--- src/rtl/md_audio_mixer.sv ---
// N-channel time-multiplexed stereo mixer: one channel per MCLK through a shared
// MAC, per-channel L/R gain, offset-binary conversion, saturation and overrun flag.
//
// state | meaning
// IDLE  | waiting for a sample_in strobe
// ACC   | accumulating channel idx into acc_l/acc_r
// OUT   | scaling, saturating and registering the mix result
module md_audio_mixer #(
   parameter int NCH = 4,
   parameter int IW  = 16,
   parameter int GW  = 8,
   parameter int GF  = 6,
   parameter int OW  = 16,
   parameter logic [NCH-1:0] OFFSET_MASK = '0
) (
   input  logic                    MCLK,
   input  logic                    reset,
   input  logic [NCH*IW-1:0]       ch_data,
   input  logic                    sample_in,
   input  logic                    mute,
   input  logic                    gain_wr,
   input  logic [$clog2(NCH):0]    gain_sel,
   input  logic [GW-1:0]           gain_data,
   input  logic                    ovr_clr,
   output logic signed [OW-1:0]    out_l,
   output logic signed [OW-1:0]    out_r,
   output logic                    out_valid,
   output logic                    busy,
   output logic                    overrun
);
   localparam int SW = $clog2(NCH) + 1;
   localparam int CW = (NCH > 1) ? $clog2(NCH) : 1;
   localparam int PW = IW + GW + 1;
   localparam int AW = PW + $clog2(NCH);
   localparam logic [GW-1:0] UNITY = GW'(1) << GF;
   localparam logic [IW-1:0] MSB_FLIP = {1'b1, {(IW-1){1'b0}}};
   localparam logic signed [AW-1:0] SAT_MAX = {{(AW-OW+1){1'b0}}, {(OW-1){1'b1}}};
   localparam logic signed [AW-1:0] SAT_MIN = ~SAT_MAX;

   typedef enum logic [1:0] {S_IDLE, S_ACC, S_OUT} state_t;
   state_t state, state_nx;

   logic                  accept, acc_en, out_ld;
   logic [CW-1:0]         idx;
   logic                  idx_last;
   logic signed [AW-1:0]  acc_l, acc_r;
   logic signed [PW-1:0]  prod_l, prod_r;
   logic signed [IW-1:0]  conv  [NCH];
   logic signed [IW-1:0]  x_lat [NCH];
   logic [GW-1:0]         gl [NCH], gr [NCH], sgl [NCH], sgr [NCH];
   logic                  mute_lat;
   logic [SW-1:0]         sel_shift;
   logic                  sel_ok;
   logic [CW-1:0]         sel_ch;

   assign sel_shift = gain_sel >> 1;
   assign sel_ok    = (sel_shift < SW'(NCH));
   assign sel_ch    = sel_shift[CW-1:0];
   assign idx_last  = (idx == CW'(NCH-1));

   always_ff @(posedge MCLK or posedge reset) begin
      if (reset) state <= S_IDLE;
      else       state <= state_nx;
   end

   always_comb begin
      state_nx = state;
      busy     = 1'b1;
      accept   = 1'b0;
      acc_en   = 1'b0;
      out_ld   = 1'b0;
      case (state)
         S_IDLE: begin
            busy   = 1'b0;
            accept = sample_in;
            if (sample_in) state_nx = S_ACC;
         end
         S_ACC: begin
            acc_en = 1'b1;
            if (idx_last) state_nx = S_OUT;
         end
         S_OUT: begin
            out_ld   = 1'b1;
            state_nx = S_IDLE;
         end
         default: state_nx = S_IDLE;
      endcase
   end

   // Offset-binary channels: subtracting 2^(IW-1) is the same as flipping the MSB.
   always_comb begin
      for (int k = 0; k < NCH; k++)
         conv[k] = $signed(ch_data[k*IW +: IW] ^ (OFFSET_MASK[k] ? MSB_FLIP : '0));
   end

   assign prod_l = PW'(x_lat[idx]) * PW'($signed({1'b0, sgl[idx]}));
   assign prod_r = PW'(x_lat[idx]) * PW'($signed({1'b0, sgr[idx]}));

   function automatic logic signed [OW-1:0] scale_sat(input logic signed [AW-1:0] a);
      logic signed [AW-1:0] s;
      s = a >>> GF;
      if (s > SAT_MAX)      return SAT_MAX[OW-1:0];
      else if (s < SAT_MIN) return SAT_MIN[OW-1:0];
      else                  return s[OW-1:0];
   endfunction

   always_ff @(posedge MCLK or posedge reset) begin
      if (reset) begin
         idx       <= '0;
         acc_l     <= '0;
         acc_r     <= '0;
         mute_lat  <= 1'b0;
         out_l     <= '0;
         out_r     <= '0;
         out_valid <= 1'b0;
         overrun   <= 1'b0;
         for (int k = 0; k < NCH; k++) begin
            gl[k]    <= UNITY;
            gr[k]    <= UNITY;
            sgl[k]   <= UNITY;
            sgr[k]   <= UNITY;
            x_lat[k] <= '0;
         end
      end else begin
         out_valid <= 1'b0;
         if (gain_wr && sel_ok) begin
            if (gain_sel[0]) gr[sel_ch] <= gain_data;
            else             gl[sel_ch] <= gain_data;
         end
         // Shadow copy takes the pre-write gains when a write coincides with the strobe.
         if (accept) begin
            for (int k = 0; k < NCH; k++) begin
               x_lat[k] <= conv[k];
               sgl[k]   <= gl[k];
               sgr[k]   <= gr[k];
            end
            acc_l    <= '0;
            acc_r    <= '0;
            idx      <= '0;
            mute_lat <= mute;
         end
         if (acc_en) begin
            acc_l <= acc_l + AW'(prod_l);
            acc_r <= acc_r + AW'(prod_r);
            idx   <= idx + 1'b1;
         end
         if (out_ld) begin
            out_l     <= mute_lat ? '0 : scale_sat(acc_l);
            out_r     <= mute_lat ? '0 : scale_sat(acc_r);
            out_valid <= 1'b1;
         end
         if (sample_in && busy) overrun <= 1'b1;
         else if (ovr_clr)      overrun <= 1'b0;
      end
   end
endmodule
--- config.mk ---
export PLATFORM = ihp-sg13g2
export DESIGN_NAME = md_audio_mixer
export DESIGN_NICKNAME = d
export VERILOG_FILES = /design/src/rtl/md_audio_mixer.sv
export SDC_FILE = /design/constraint.sdc
export NUM_CORES = 1
export LEC_CHECK = 0
export ABC_AREA = 1
export BUFFER_PORTS_ARGS = -buffer_cell sg13g2_buf_1
export CORE_MARGIN = 20
export CORE_UTILIZATION = 65
export CTS_CLUSTER_SIZE = 8
export DETAILED_ROUTE_END_ITERATION = 12
export GPL_TIMING_DRIVEN = 0
export PLACE_DENSITY = 0.95
export SETUP_SLACK_MARGIN = 0.1
export SLEW_MARGIN = 15
export SYNTH_ARGS = -nofsm -noshare
export SYNTH_HDL_FRONTEND = slang
export SYNTH_SLANG_ARGS = --single-unit
--- constraint.sdc ---
create_clock -name MCLK -period 14.3 [get_ports MCLK]
set_input_delay 1.43 -clock MCLK [delete_from_list [all_inputs] [get_ports MCLK]]
set_output_delay 1.43 -clock MCLK [all_outputs]
set_load 0.02 [all_outputs]
==> out/qor.log, run 1 <==
qor: status.outcome completed
qor: cells_and_area.fillers 2932
qor: critical_path.critical_path_class flip-flop to flip-flop
qor: cells_and_area.drive_above_1_share 8.249%
qor: floorplan.core_region_area 66870 µm²
qor: critical_path.crit_path_top_delay_cell sg13g2_buf_1
qor: critical_path.cp_top_family buffers and inverters
qor: grt.grt_overflow 0
qor: timing.hold_slack 0.2921 ns
qor: floorplan.die_area 90240 µm²
qor: cells_and_area.multi_input_comb_area 25760 µm²
qor: synth.synth_fp_nets 3443
qor: critical_path.worst_setup_path_start_kind flip-flop
qor: grt.grt_pass1_wl 159.3 mm
qor: grt.pin_count_of_the_biggest_net_entering_global_routing 9
qor: grt.grt_antenna_before_repair 0
qor: clock_tree.clkLatencyLatePin 0.34 ns
qor: floorplan.num_tap_cells 0
qor: clock_tree.tritoncts_clock_tree done
qor: timing.finalCritPeriodShare 41.24%
qor: critical_path.cp_data_required_time 14.51 ns
qor: floorplan.start_util 65.91%
qor: min_path.worst_hold_path_type flip-flop to flip-flop
qor: grt.grt_util_metal2 37.95%
qor: cells_and_area.final_net_count 3751
qor: clock_tree.clk_pin_slew_worst_paths 0.03 ns
qor: timing.maxSlewViolCount 0
qor: synth.synth_area_leaders sg13g2_dfrbpq_1 (32%), sg13g2_nand2_1 (8.7%), sg13g2_xor2_1 (7.8%), sg13g2_xnor2_1 (7.2%), sg13g2_nor2_1 (5.9%)
qor: routing.antenna_left 0
qor: clock_tree.cts-htree-levels 3
qor: clock_tree.numCtsBuffers 45
qor: grt.grt-busiest-layer Metal2
qor: routing.drt_pass1_iterations 5
qor: grt.grt_pass1_vias 22.23k
qor: routing.via_count 24.04k
qor: critical_path.worst-path-buf-inv 14
qor: placed_design.io_buffers 111
qor: timing.maxSlewHeadroom 83.11%
qor: synth.most_area_hungry_cell_type_in_the_yosys_netlist sg13g2_dfrbpq_1
qor: timing.max_freq 169.6 MHz
qor: job.max_cap_violations 0
qor: clock_tree.clock_tree.root_cell sg13g2_buf_8
qor: cells_and_area.commonest_cells_after_routing_fill_and_taps_aside sg13g2_nand2_1 (528), sg13g2_buf_1 (372), sg13g2_nor2_1 (361)
qor: clock_tree.post_cts_setup_buffers 0
qor: critical_path.crit_arrival 6.10 ns
qor: synth.synth.ff_latch_count 285
qor: floorplan.io_pins 116
qor: routing.detail_route.vias_per_cell 6.546
qor: routing.drt-wirelength-per-cell 28.90 µm
qor: timing.timing.final.setup_violations 0
qor: clock_tree.numClockSinks 285
qor: placed_design.place.gp.congestion 0.5091
qor: grt.gr-usage-metal3 20.91%
qor: clock_tree.ctsLongestPathBuffers 3
qor: floorplan.fp.dieW 300.4 µm
qor: critical_path.crit_path_max_incr_delay 0.31 ns
qor: placed_design.final_hpwl_from_detailed_placement 80.48 mm
qor: timing.grt_setup_unrepaired no
qor: routing.drcViolationCount 0
qor: cells_and_area.syn2layout_area_growth 8.950%
qor: synth.synth-seq-area-share 31.68%
qor: critical_path.setup.worst_path.end_class flip-flop
qor: cells_and_area.sequential_cell_area 13960 µm²
qor: synth.netlist.area_leader.share 31.68%
qor: clock_tree.holdBufCountCts 0
qor: synth.synthesized_area 44070 µm²
qor: timing.timing.final.hold_violations 0
qor: floorplan.row_count 68
qor: routing.postRouteWirelength 106.2 mm
qor: cells_and_area.n_antenna_cell 0
qor: clock_tree.post_cts_resized 0
qor: floorplan.chipHeight 300.4 µm
qor: cells_and_area.final_common_cell sg13g2_nand2_1
qor: synth.synth_area_per_cell 13.11 µm²
qor: critical_path.critPathMaxFanout 8
qor: synth.post_synth_inst_count 3362
qor: timing.fanout_violations 0
qor: routing.dr.first_iter.drc_count 2118
qor: synth.yosysWarnings 1
qor: synth.yosys.cell_types.count 38
qor: grt.grt.metal4_usage 4.028%
qor: grt.grtUsageTotal 15.16%
qor: timing.setup_tns 0 ns
qor: timing.clock_skew 0.02260 ns
qor: timing.fin_crit 5.898 ns
qor: timing.worstMarginPinSlew 0.4236 ns
-- state kept, by name, indices dropped and copies added (netlist names) --
name / flops
sgr: 32
mute_lat: 1
overrun: 1
x_lat: 64
out_valid: 1
state: 2
acc_r: 27
out_r: 16
gr: 32
idx: 2
acc_l: 27
gl: 32
sgl: 32
out_l: 16
-- final cells by class --
class                      count  area share, %
timing repair buffer         261          3.945
buffer                       199          5.373
sequential                   285          29.08
multi-input combinational   2574          53.65
clock buffer                  50          4.270
inverter                     304          3.684
-- metal layers --
layer | routed length [µm] | share of wire, %
Metal2 | 48780 | 46
Metal3 | 40670 | 38
Metal4 | 16390 | 15
Metal5 | 305 | 0.29
-- worst reg2reg max path, delay by kind of cell (launching register included) --
family	cells	stage delay, ns
xor gates and xnor gates	8	1.46
buffers and inverters	14	2.15
and+or+nand+nor	22	1.60
AOI/OAI and AO/OA	3	0.33
DFF	1	0.22
-- synth_stat cells --
master / n
sg13g2_nand3b_1: 12
sg13g2_a21oi_1: 169
sg13g2_nand2b_2: 12
sg13g2_xnor2_1: 218
sg13g2_or2_2: 1
sg13g2_o21ai_1: 260
sg13g2_mux2_1: 90
sg13g2_nor3_2: 2
sg13g2_inv_2: 10
sg13g2_buf_2: 18
sg13g2_nand2b_1: 105
sg13g2_nor3_1: 22
sg13g2_or2_1: 5
sg13g2_and2_1: 72
sg13g2_nor2b_2: 3
sg13g2_inv_16: 1
sg13g2_a221oi_1: 3
sg13g2_buf_1: 111
sg13g2_buf_4: 26
sg13g2_xor2_1: 236
sg13g2_and3_1: 2
sg13g2_a21oi_2: 5
sg13g2_a21o_1: 67
sg13g2_nand4_1: 2
sg13g2_nor2b_1: 72
sg13g2_nand2_1: 528
sg13g2_buf_16: 9
sg13g2_a22oi_1: 45
sg13g2_nand2_2: 91
sg13g2_inv_8: 1
sg13g2_dfrbpq_1: 285
sg13g2_nand3_1: 160
sg13g2_inv_4: 10
sg13g2_nor2_2: 29
sg13g2_buf_8: 35
sg13g2_nor2_1: 361
sg13g2_inv_1: 282
sg13g2_nor4_1: 2
-- kinds of logic after synthesis --
logic type | after synthesis | share of synthesized area, %
AO/OA/AOI/OAI | 549 | 12.13
XOR/XNOR | 454 | 14.95
buffers and inverters | 503 | 9.868
flip-flops | 285 | 31.68
multiplexers | 90 | 3.705
AND/OR/NAND/NOR | 1481 | 27.66
-- path summary, 6_finish.rpt --
path                           from         to  slack [ns]  cells after the start
max reg2reg                  idx[0]  acc_l[26]        8.40                     47
min                        out_r[3]   out_r[3]        0.29                      2
min reg2reg                out_r[3]   out_r[3]        0.29                      2
max                          idx[0]  acc_l[26]        8.40                     47
min in group asynchronous     reset  out_l[10]        1.64                      3
max in group asynchronous     reset   x_lat[8]       11.84                      6
-- metrics by stage --
stage	setup slack, ns	area, µm²	utilization, %	std cells
after floorplan	7.853	44070	-	3362
after global routing	8.089	48020	71.81	3673
final	8.402	48020	71.81	3673
after CTS	8.577	48020	71.81	3673
after global placement	6.117	44880	67.11	3473
after detailed placement	8.801	45970	68.74	3623
Power of run 1 is not shown: default switching activity piles up to over one toggle a cycle in this logic, so the estimate is an artifact.
==> inputs of run 2 (changes only) <==
--- a/config.mk
+++ b/config.mk
@@ -8,11 +8,11 @@
 export ABC_AREA = 1
 export BUFFER_PORTS_ARGS = -buffer_cell sg13g2_buf_1
 export CORE_MARGIN = 20
-export CORE_UTILIZATION = 65
+export CORE_UTILIZATION = 58
 export CTS_CLUSTER_SIZE = 8
 export DETAILED_ROUTE_END_ITERATION = 12
 export GPL_TIMING_DRIVEN = 0
-export PLACE_DENSITY = 0.95
+export PLACE_DENSITY = 0.9
 export SETUP_SLACK_MARGIN = 0.1
 export SLEW_MARGIN = 15
 export SYNTH_ARGS = -nofsm -noshare
==> constraint.sdc (replaced) <==
create_clock -name MCLK -period 4.95 [get_ports MCLK]
set_input_delay 0.495 -clock MCLK [delete_from_list [all_inputs] [get_ports MCLK]]
set_output_delay 0.495 -clock MCLK [all_outputs]
set_load 0.02 [all_outputs]
==> run 2 against run 1 <==
  * Maximum frequency is 27% higher
  * Via count is 1.4% lower
  * Utilization is 6.1 points lower
  * Sequential cell count stayed put
  * Design area is 2.5% higher
  * Non-clock buffer count is 91 higher
  * Register-to-register slack worse by 8.1 ns
  * Clock skew is 0.0032 ns lower
  * Global-route usage is 2.5 points lower
  * Die area is 10% higher
  * Final cell count is 2.5% higher
  * Largest cell class unchanged
==> out/qor.log, run 2 (same netlist as run 1, synthesis figures left out) <==
qor: grt.grt_pass1_wl 149.1 mm [was 159.3 mm]
qor: floorplan.row_count 72 [was 68]
qor: floorplan.start_util 58.88% [was 65.91%]
qor: grt.grt_util_metal2 31.73% [was 37.95%]
qor: timing.finalCritPeriodShare 94.18% [was 41.24%]
qor: floorplan.io_pins 116 [unchanged]
qor: routing.drt_pass1_iterations 5 [unchanged]
qor: critical_path.crit_path_max_incr_delay 0.20 ns [was 0.31 ns]
qor: critical_path.setup.worst_path.end_class flip-flop [unchanged]
qor: job.max_cap_violations 0 [unchanged]
qor: critical_path.worst_setup_path_start_kind flip-flop [unchanged]
qor: placed_design.final_hpwl_from_detailed_placement 78.20 mm [was 80.48 mm]
qor: critical_path.crit_top_cell sg13g2_nand2_2
qor: floorplan.fp.dieW 315.7 µm [was 300.4 µm]
qor: cells_and_area.fin_cells 3764 [was 3673]
qor: timing.timing.final.hold_violations 0 [unchanged]
qor: floorplan.die_area 99640 µm² [was 90240 µm²]
qor: cells_and_area.syn2layout_area_growth 11.65% [was 8.950%]
qor: grt.grt-busiest-layer Metal2 [unchanged]
qor: critical_path.worst-path-buf-inv 11 [was 14]
qor: clock_tree.cts-htree-levels 3 [unchanged]
qor: grt.grt_overflow 0 [unchanged]
qor: timing.fanout_violations 0 [unchanged]
qor: grt.grtUsageTotal 12.71% [was 15.16%]
qor: timing.timing.final.setup_violations 0 [unchanged]
qor: grt.grt_pass1_vias 21.47k [was 22.23k]
qor: routing.detail_route.vias_per_cell 6.300 [was 6.546]
qor: placed_design.io_buffers 111 [unchanged]
qor: cells_and_area.final_common_cell sg13g2_nand2_1 [unchanged]
qor: cells_and_area.drive_above_1_share 10.47% [was 8.249%]
qor: timing.max_freq 214.5 MHz [was 169.6 MHz]
qor: grt.pin_count_of_the_biggest_net_entering_global_routing 11 [was 9]
qor: floorplan.chipHeight 315.7 µm [was 300.4 µm]
qor: floorplan.num_tap_cells 0 [unchanged]
qor: grt.grt_antenna_before_repair 0 [unchanged]
qor: critical_path.critical_path_class flip-flop to flip-flop [unchanged]
qor: clock_tree.clock_tree.root_cell sg13g2_buf_8 [unchanged]
qor: grt.gr-usage-metal3 18.75% [was 20.91%]
qor: timing.worstMarginPinSlew 0.3985 ns [was 0.4236 ns]
qor: status.outcome completed [unchanged]
qor: cells_and_area.max_flop_register x_lat [unchanged]
qor: cells_and_area.commonest_cells_after_routing_fill_and_taps_aside sg13g2_nand2_1 (519), sg13g2_buf_1 (418), sg13g2_nor2_1 (343) [was sg13g2_nand2_1 (528), sg13g2_buf_1 (372), sg13g2_nor2_1 (361)]
qor: grt.grt.metal4_usage 1.869% [was 4.028%]
qor: timing.maxSlewViolCount 0 [unchanged]
qor: min_path.worst_hold_path_type flip-flop to flip-flop [unchanged]
qor: routing.drt-wirelength-per-cell 27.11 µm [was 28.90 µm]
qor: critical_path.crit_arrival 4.86 ns [was 6.10 ns]
qor: routing.drcViolationCount 0 [unchanged]
qor: placed_design.place_inst 3623 [unchanged]
qor: critical_path.cp_top_family simple AND/OR/NAND/NOR gates [was buffers and inverters]
qor: clock_tree.numClockSinks 285 [unchanged]
qor: routing.postRouteWirelength 102.0 mm [was 106.2 mm]
qor: timing.fin_crit 4.662 ns [was 5.898 ns]
qor: critical_path.crit_path_top_delay_cell sg13g2_dfrbpq_2 [was sg13g2_buf_1]
qor: clock_tree.ctsLongestPathBuffers 3 [unchanged]
qor: routing.dr.first_iter.drc_count 1965 [was 2118]
qor: routing.via_count 23.72k [was 24.04k]
qor: floorplan.core_region_area 74850 µm² [was 66870 µm²]
qor: placed_design.place.gp.congestion 0.5152 [was 0.5091]
qor: routing.antenna_left 0 [unchanged]
qor: timing.hold_slack 0.2890 ns [was 0.2921 ns]
qor: cells_and_area.n_antenna_cell 0 [unchanged]
qor: placed_design.placement.setup.worst_slack -0.5352 ns [was 8.801 ns]
qor: critical_path.worstReg2RegStart idx[1] [was idx[0]]
qor: cells_and_area.largest_register_ff_count 64 [unchanged]
qor: timing.clock_skew 0.01935 ns [was 0.02260 ns]
qor: clock_tree.numCtsBuffers 45 [unchanged]
qor: critical_path.critPathMaxFanout 8 [unchanged]
qor: clock_tree.clk_pin_slew_worst_paths 0.03 ns [about the same]
qor: cells_and_area.final_net_count 3842 [was 3751]
qor: critical_path.cp_data_required_time 5.15 ns [was 14.51 ns]
qor: critical_path.cp_startpoint idx[1] [was idx[0]]
qor: timing.fin_ws 0.2882 ns [was 8.402 ns]
qor: clock_tree.tritoncts_clock_tree done [unchanged]
qor: min_path.timing.hold.worst.start gl[1] [was out_r[3]]
qor: timing.maxSlewHeadroom 84.11% [was 83.11%]
qor: clock_tree.clkLatencyLatePin 0.33 ns [was 0.34 ns]
## run 2: changes by cell type in the layout (fill, tap and decap cells not counted), moves of 5 or more
| cell | previous run | this run |
|---|---|---|
| sg13g2_buf_1 | 372 | 418 |
| sg13g2_buf_4 | 26 | 47 |
| sg13g2_nor2_1 | 361 | 343 |
| sg13g2_nor2_2 | 29 | 47 |
| sg13g2_buf_2 | 18 | 31 |
| sg13g2_buf_8 | 45 | 56 |
| sg13g2_nand2_1 | 528 | 519 |
| sg13g2_nand2_2 | 91 | 100 |
| sg13g2_nor2b_1 | 72 | 67 |
| sg13g2_nor2b_2 | 3 | 8 |
## run 2: through the flow
step	TNS, ns	instance area [µm²]	util (%)
5_1_grt	-0.08864	49210	65.74
6_report	0	49210	65.74
3_3_place_gp	0	44880	59.96
2_1_floorplan	0	44080	-
3_5_place_dp	-4.745	45970	61.41
4_1_cts	0	48120	64.28
## run 2: final cells by class
type / instances / area [µm²]
Sequential cell: 285 / 13970
Inverter: 304 / 1780
Multi-Input combinational cell: 2574 / 25920
Timing Repair Buffer: 352 / 2874
Clock buffer: 50 / 2050
Buffer: 199 / 2616
Fill cell: 3619 / 25650
## run 2: per-layer routing
layer	part of all wire, %	routed length, µm	vias to the layer above
Metal1	-	-	11680
Metal2	47	48350	10560
Metal5	0.19	195	-
Metal3	40	40980	1434
Metal4	12	12510	37
## run 2: final timing paths
check	depth (start not counted)	end	slack (ns)
max	43	acc_r[25]	0.29
min	2	gl[1]	0.29
max reg2reg	43	acc_r[25]	0.29
min reg2reg	2	gl[1]	0.29
max in group asynchronous	6	acc_l[3]	3.52
min in group asynchronous	3	acc_r[26]	0.59
## run 2: worst reg2reg max path: cells and delay by family (launching register included)
kind	cells	stage delay, ns
compound gates	1	0.08
xor+xnor	9	1.44
buf+inv	11	1.01
flops	1	0.20
simple gates	22	1.83
## run 2: repair_timing
item / 4_1_cts / 5_1_grt
cloned: 0 / 0
setup buffers: 5 / 84
resized for setup: 25 / 109
endpoints found under the hold margin: 0 / 0
endpoints found under the setup margin: 22 / 15
pin swaps: 7 / 117
hold buffers: 0 / 0
Power of run 2 is left out for the same reason.
==> inputs of run 3 (changes only) <==
--- a/config.mk
+++ b/config.mk
@@ -7,11 +7,11 @@
 export LEC_CHECK = 0
 export ABC_AREA = 1
 export BUFFER_PORTS_ARGS = -buffer_cell sg13g2_buf_1
-export CORE_MARGIN = 20
 export CORE_UTILIZATION = 58
 export CTS_CLUSTER_SIZE = 8
 export DETAILED_ROUTE_END_ITERATION = 12
 export GPL_TIMING_DRIVEN = 0
+export MAX_ROUTING_LAYER = Metal4
 export PLACE_DENSITY = 0.9
 export SETUP_SLACK_MARGIN = 0.1
 export SLEW_MARGIN = 15
==> run 3 against run 2 <==
  * Critical path depth increased by 1
  * Sequential cell count unchanged
  * Sequential share of layout area about the same
  * Highest routed layer is now Metal4
  * Design area decreased by 0.10%
  * First-iteration DRC count increased by 21%
  * Global-route usage increased by 5.8 points
  * Clock skew decreased by 0.0055 ns
  * Clock-buffer cell count unchanged
  * Worst setup slack got worse by 0.020 ns
  * Final cell count decreased by 0.21%
  * Wire length increased by 2.8%
==> out/qor.log, run 3 (same netlist as run 1, synthesis figures left out) <==
qor: status.outcome completed [unchanged]
qor: placed_design.io_buffers 111 [unchanged]
qor: cells_and_area.final_common_cell sg13g2_nand2_1 [unchanged]
qor: critical_path.worstReg2RegStart idx[0] [was idx[1]]
qor: clock_tree.cts-htree-levels 3 [unchanged]
qor: critical_path.crit_top_cell sg13g2_nand2_2 [unchanged]
qor: floorplan.row_count 72 [unchanged]
qor: floorplan.chipHeight 310.7 µm [was 315.7 µm]
qor: min_path.worst_hold_path_type flip-flop to flip-flop [unchanged]
qor: timing.timing.final.hold_violations 0 [unchanged]
qor: routing.detail_route.vias_per_cell 6.380 [was 6.300]
qor: critical_path.cp_top_family simple AND/OR/NAND/NOR gates [unchanged]
qor: timing.timing.final.setup_violations 0 [unchanged]
qor: floorplan.core_region_area 74850 µm² [unchanged]
qor: cells_and_area.largest_register_ff_count 64 [unchanged]
qor: timing.worstMarginPinSlew 0.4428 ns [was 0.3985 ns]
qor: routing.via_count 23.96k [was 23.72k]
qor: critical_path.crit_arrival 4.89 ns [was 4.86 ns]
qor: critical_path.cp_startpoint idx[0] [was idx[1]]
qor: timing.fin_crit 4.682 ns [was 4.662 ns]
qor: placed_design.placement.setup.worst_slack -0.4303 ns [was -0.5352 ns]
qor: grt.grt_pass1_wl 154.3 mm [was 149.1 mm]
qor: timing.finalCritPeriodShare 94.58% [was 94.18%]
qor: timing.maxSlewViolCount 0 [unchanged]
qor: clock_tree.clkLatencyLatePin 0.33 ns [about the same]
qor: critical_path.worst-path-buf-inv 13 [was 11]
qor: cells_and_area.commonest_cells_after_routing_fill_and_taps_aside sg13g2_nand2_1 (520), sg13g2_buf_1 (404), sg13g2_nor2_1 (346) [was sg13g2_nand2_1 (519), sg13g2_buf_1 (418), sg13g2_nor2_1 (343)]
qor: timing.hold_slack 0.2889 ns [was 0.2890 ns]
qor: cells_and_area.drive_above_1_share 10.49% [was 10.47%]
qor: routing.drt-wirelength-per-cell 27.92 µm [was 27.11 µm]
qor: routing.dr.first_iter.drc_count 2387 [was 1965]
qor: timing.fin_ws 0.2681 ns [was 0.2882 ns]
qor: routing.drcViolationCount 0 [unchanged]
qor: grt.pin_count_of_the_biggest_net_entering_global_routing 9 [was 11]
qor: cells_and_area.final_net_count 3834 [was 3842]
qor: clock_tree.clock_tree.root_cell sg13g2_buf_8 [unchanged]
qor: routing.drt_pass1_iterations 5 [unchanged]
qor: min_path.timing.hold.worst.start x_lat[44] [was gl[1]]
qor: timing.maxSlewHeadroom 82.34% [was 84.11%]
qor: cells_and_area.max_flop_register x_lat [unchanged]
qor: placed_design.place.gp.congestion 0.6388 [was 0.5152]
qor: clock_tree.clk_pin_slew_worst_paths 0.03 ns [about the same]
qor: floorplan.num_tap_cells 0 [unchanged]
qor: critical_path.critPathMaxFanout 8 [unchanged]
qor: floorplan.die_area 96510 µm² [was 99640 µm²]
qor: job.max_cap_violations 0 [unchanged]
qor: grt.grt_pass1_vias 21.82k [was 21.47k]
qor: floorplan.fp.dieW 310.7 µm [was 315.7 µm]
qor: critical_path.crit_path_top_delay_cell sg13g2_xor2_1 [was sg13g2_dfrbpq_2]
qor: critical_path.cp_data_required_time 5.16 ns [was 5.15 ns]
qor: placed_design.final_hpwl_from_detailed_placement 78.75 mm [was 78.20 mm]
qor: routing.antenna_left 0 [unchanged]
qor: clock_tree.ctsLongestPathBuffers 3 [unchanged]
qor: critical_path.setup.worst_path.end_class flip-flop [unchanged]
qor: clock_tree.holdBufCountCts 0 [unchanged]
qor: grt.grtUsageTotal 18.52% [was 12.71%]
qor: clock_tree.numClockSinks 285 [unchanged]
qor: timing.setup_tns 0 ns [unchanged]
qor: cells_and_area.n_antenna_cell 0 [unchanged]
qor: clock_tree.numCtsBuffers 45 [unchanged]
qor: floorplan.io_pins 116 [unchanged]
qor: critical_path.critical_path_class flip-flop to flip-flop [unchanged]
qor: timing.clock_skew 0.01381 ns [was 0.01935 ns]
qor: critical_path.worst_setup_path_start_kind flip-flop [unchanged]
qor: critical_path.crit_path_max_incr_delay 0.22 ns [was 0.20 ns]
qor: timing.fanout_violations 0 [unchanged]
qor: timing.max_freq 213.6 MHz [was 214.5 MHz]
qor: cells_and_area.syn2layout_area_growth 11.54% [was 11.65%]
qor: routing.postRouteWirelength 104.9 mm [was 102.0 mm]
qor: grt.grt_antenna_before_repair 0 [unchanged]
qor: floorplan.start_util 58.88% [unchanged]
qor: clock_tree.tritoncts_clock_tree done [unchanged]
qor: grt.grt_overflow 0 [unchanged]
[run 3: routing by layer]
metal / wire, µm / share of wire (%) / global-route usage (%) / vias up
Metal5: 0 / 0 / - / -
Metal3: 41440 / 40 / 19.44 / 1590
Metal4: 13080 / 12 / 2.289 / 0
Metal2: 50360 / 48 / 33.59 / 10710
Metal1: - / - / - / 11670
[run 3: path summary, 6_finish.rpt]
check	end	slack (ns)	cells past startpoint
max in group asynchronous	x_lat[10]	3.01	8
worst max register to register	acc_r[25]	0.27	44
worst min register to register	x_lat[44]	0.29	2
min in group asynchronous	acc_r[4]	0.86	4
worst min-delay path	x_lat[44]	0.29	2
worst max-delay path	acc_r[25]	0.27	44
[run 3: layout make-up]
| type | instances | area, µm² |
|---|---|---|
| Buffer | 199 | 2596 |
| Sequential cell | 285 | 13970 |
| Clock buffer | 50 | 2050 |
| Timing Repair Buffer | 344 | 2870 |
| Inverter | 304 | 1774 |
| Fill cell | 3559 | 25700 |
| Multi-Input combinational cell | 2574 | 25900 |
[run 3: worst min-delay path: stages, from the launching register on]
cell and delay, ns:
sg13g2_dfrbpq_1 0.16, sg13g2_inv_1 0.04, sg13g2_a21oi_1 0.05
[run 3: timing repair]
item                                   CTS  global route
setup endpoints to repair               21            19
endpoints found under the hold margin    0             0
resized for setup                       25           111
setup buffers                           13            66
pin swaps                               12           113
[run 3: stage by stage]
stage / area (µm²) / instances / utilization, %
5_1_grt: 49160 / 3756 / 65.67
3_3_place_gp: 44880 / 3473 / 59.96
3_5_place_dp: 46000 / 3627 / 61.45
4_1_cts: 48200 / 3690 / 64.39
2_1_floorplan: 44080 / 3362 / -
6_report: 49160 / 3756 / 65.67
Power of run 3 is left out for the same reason.
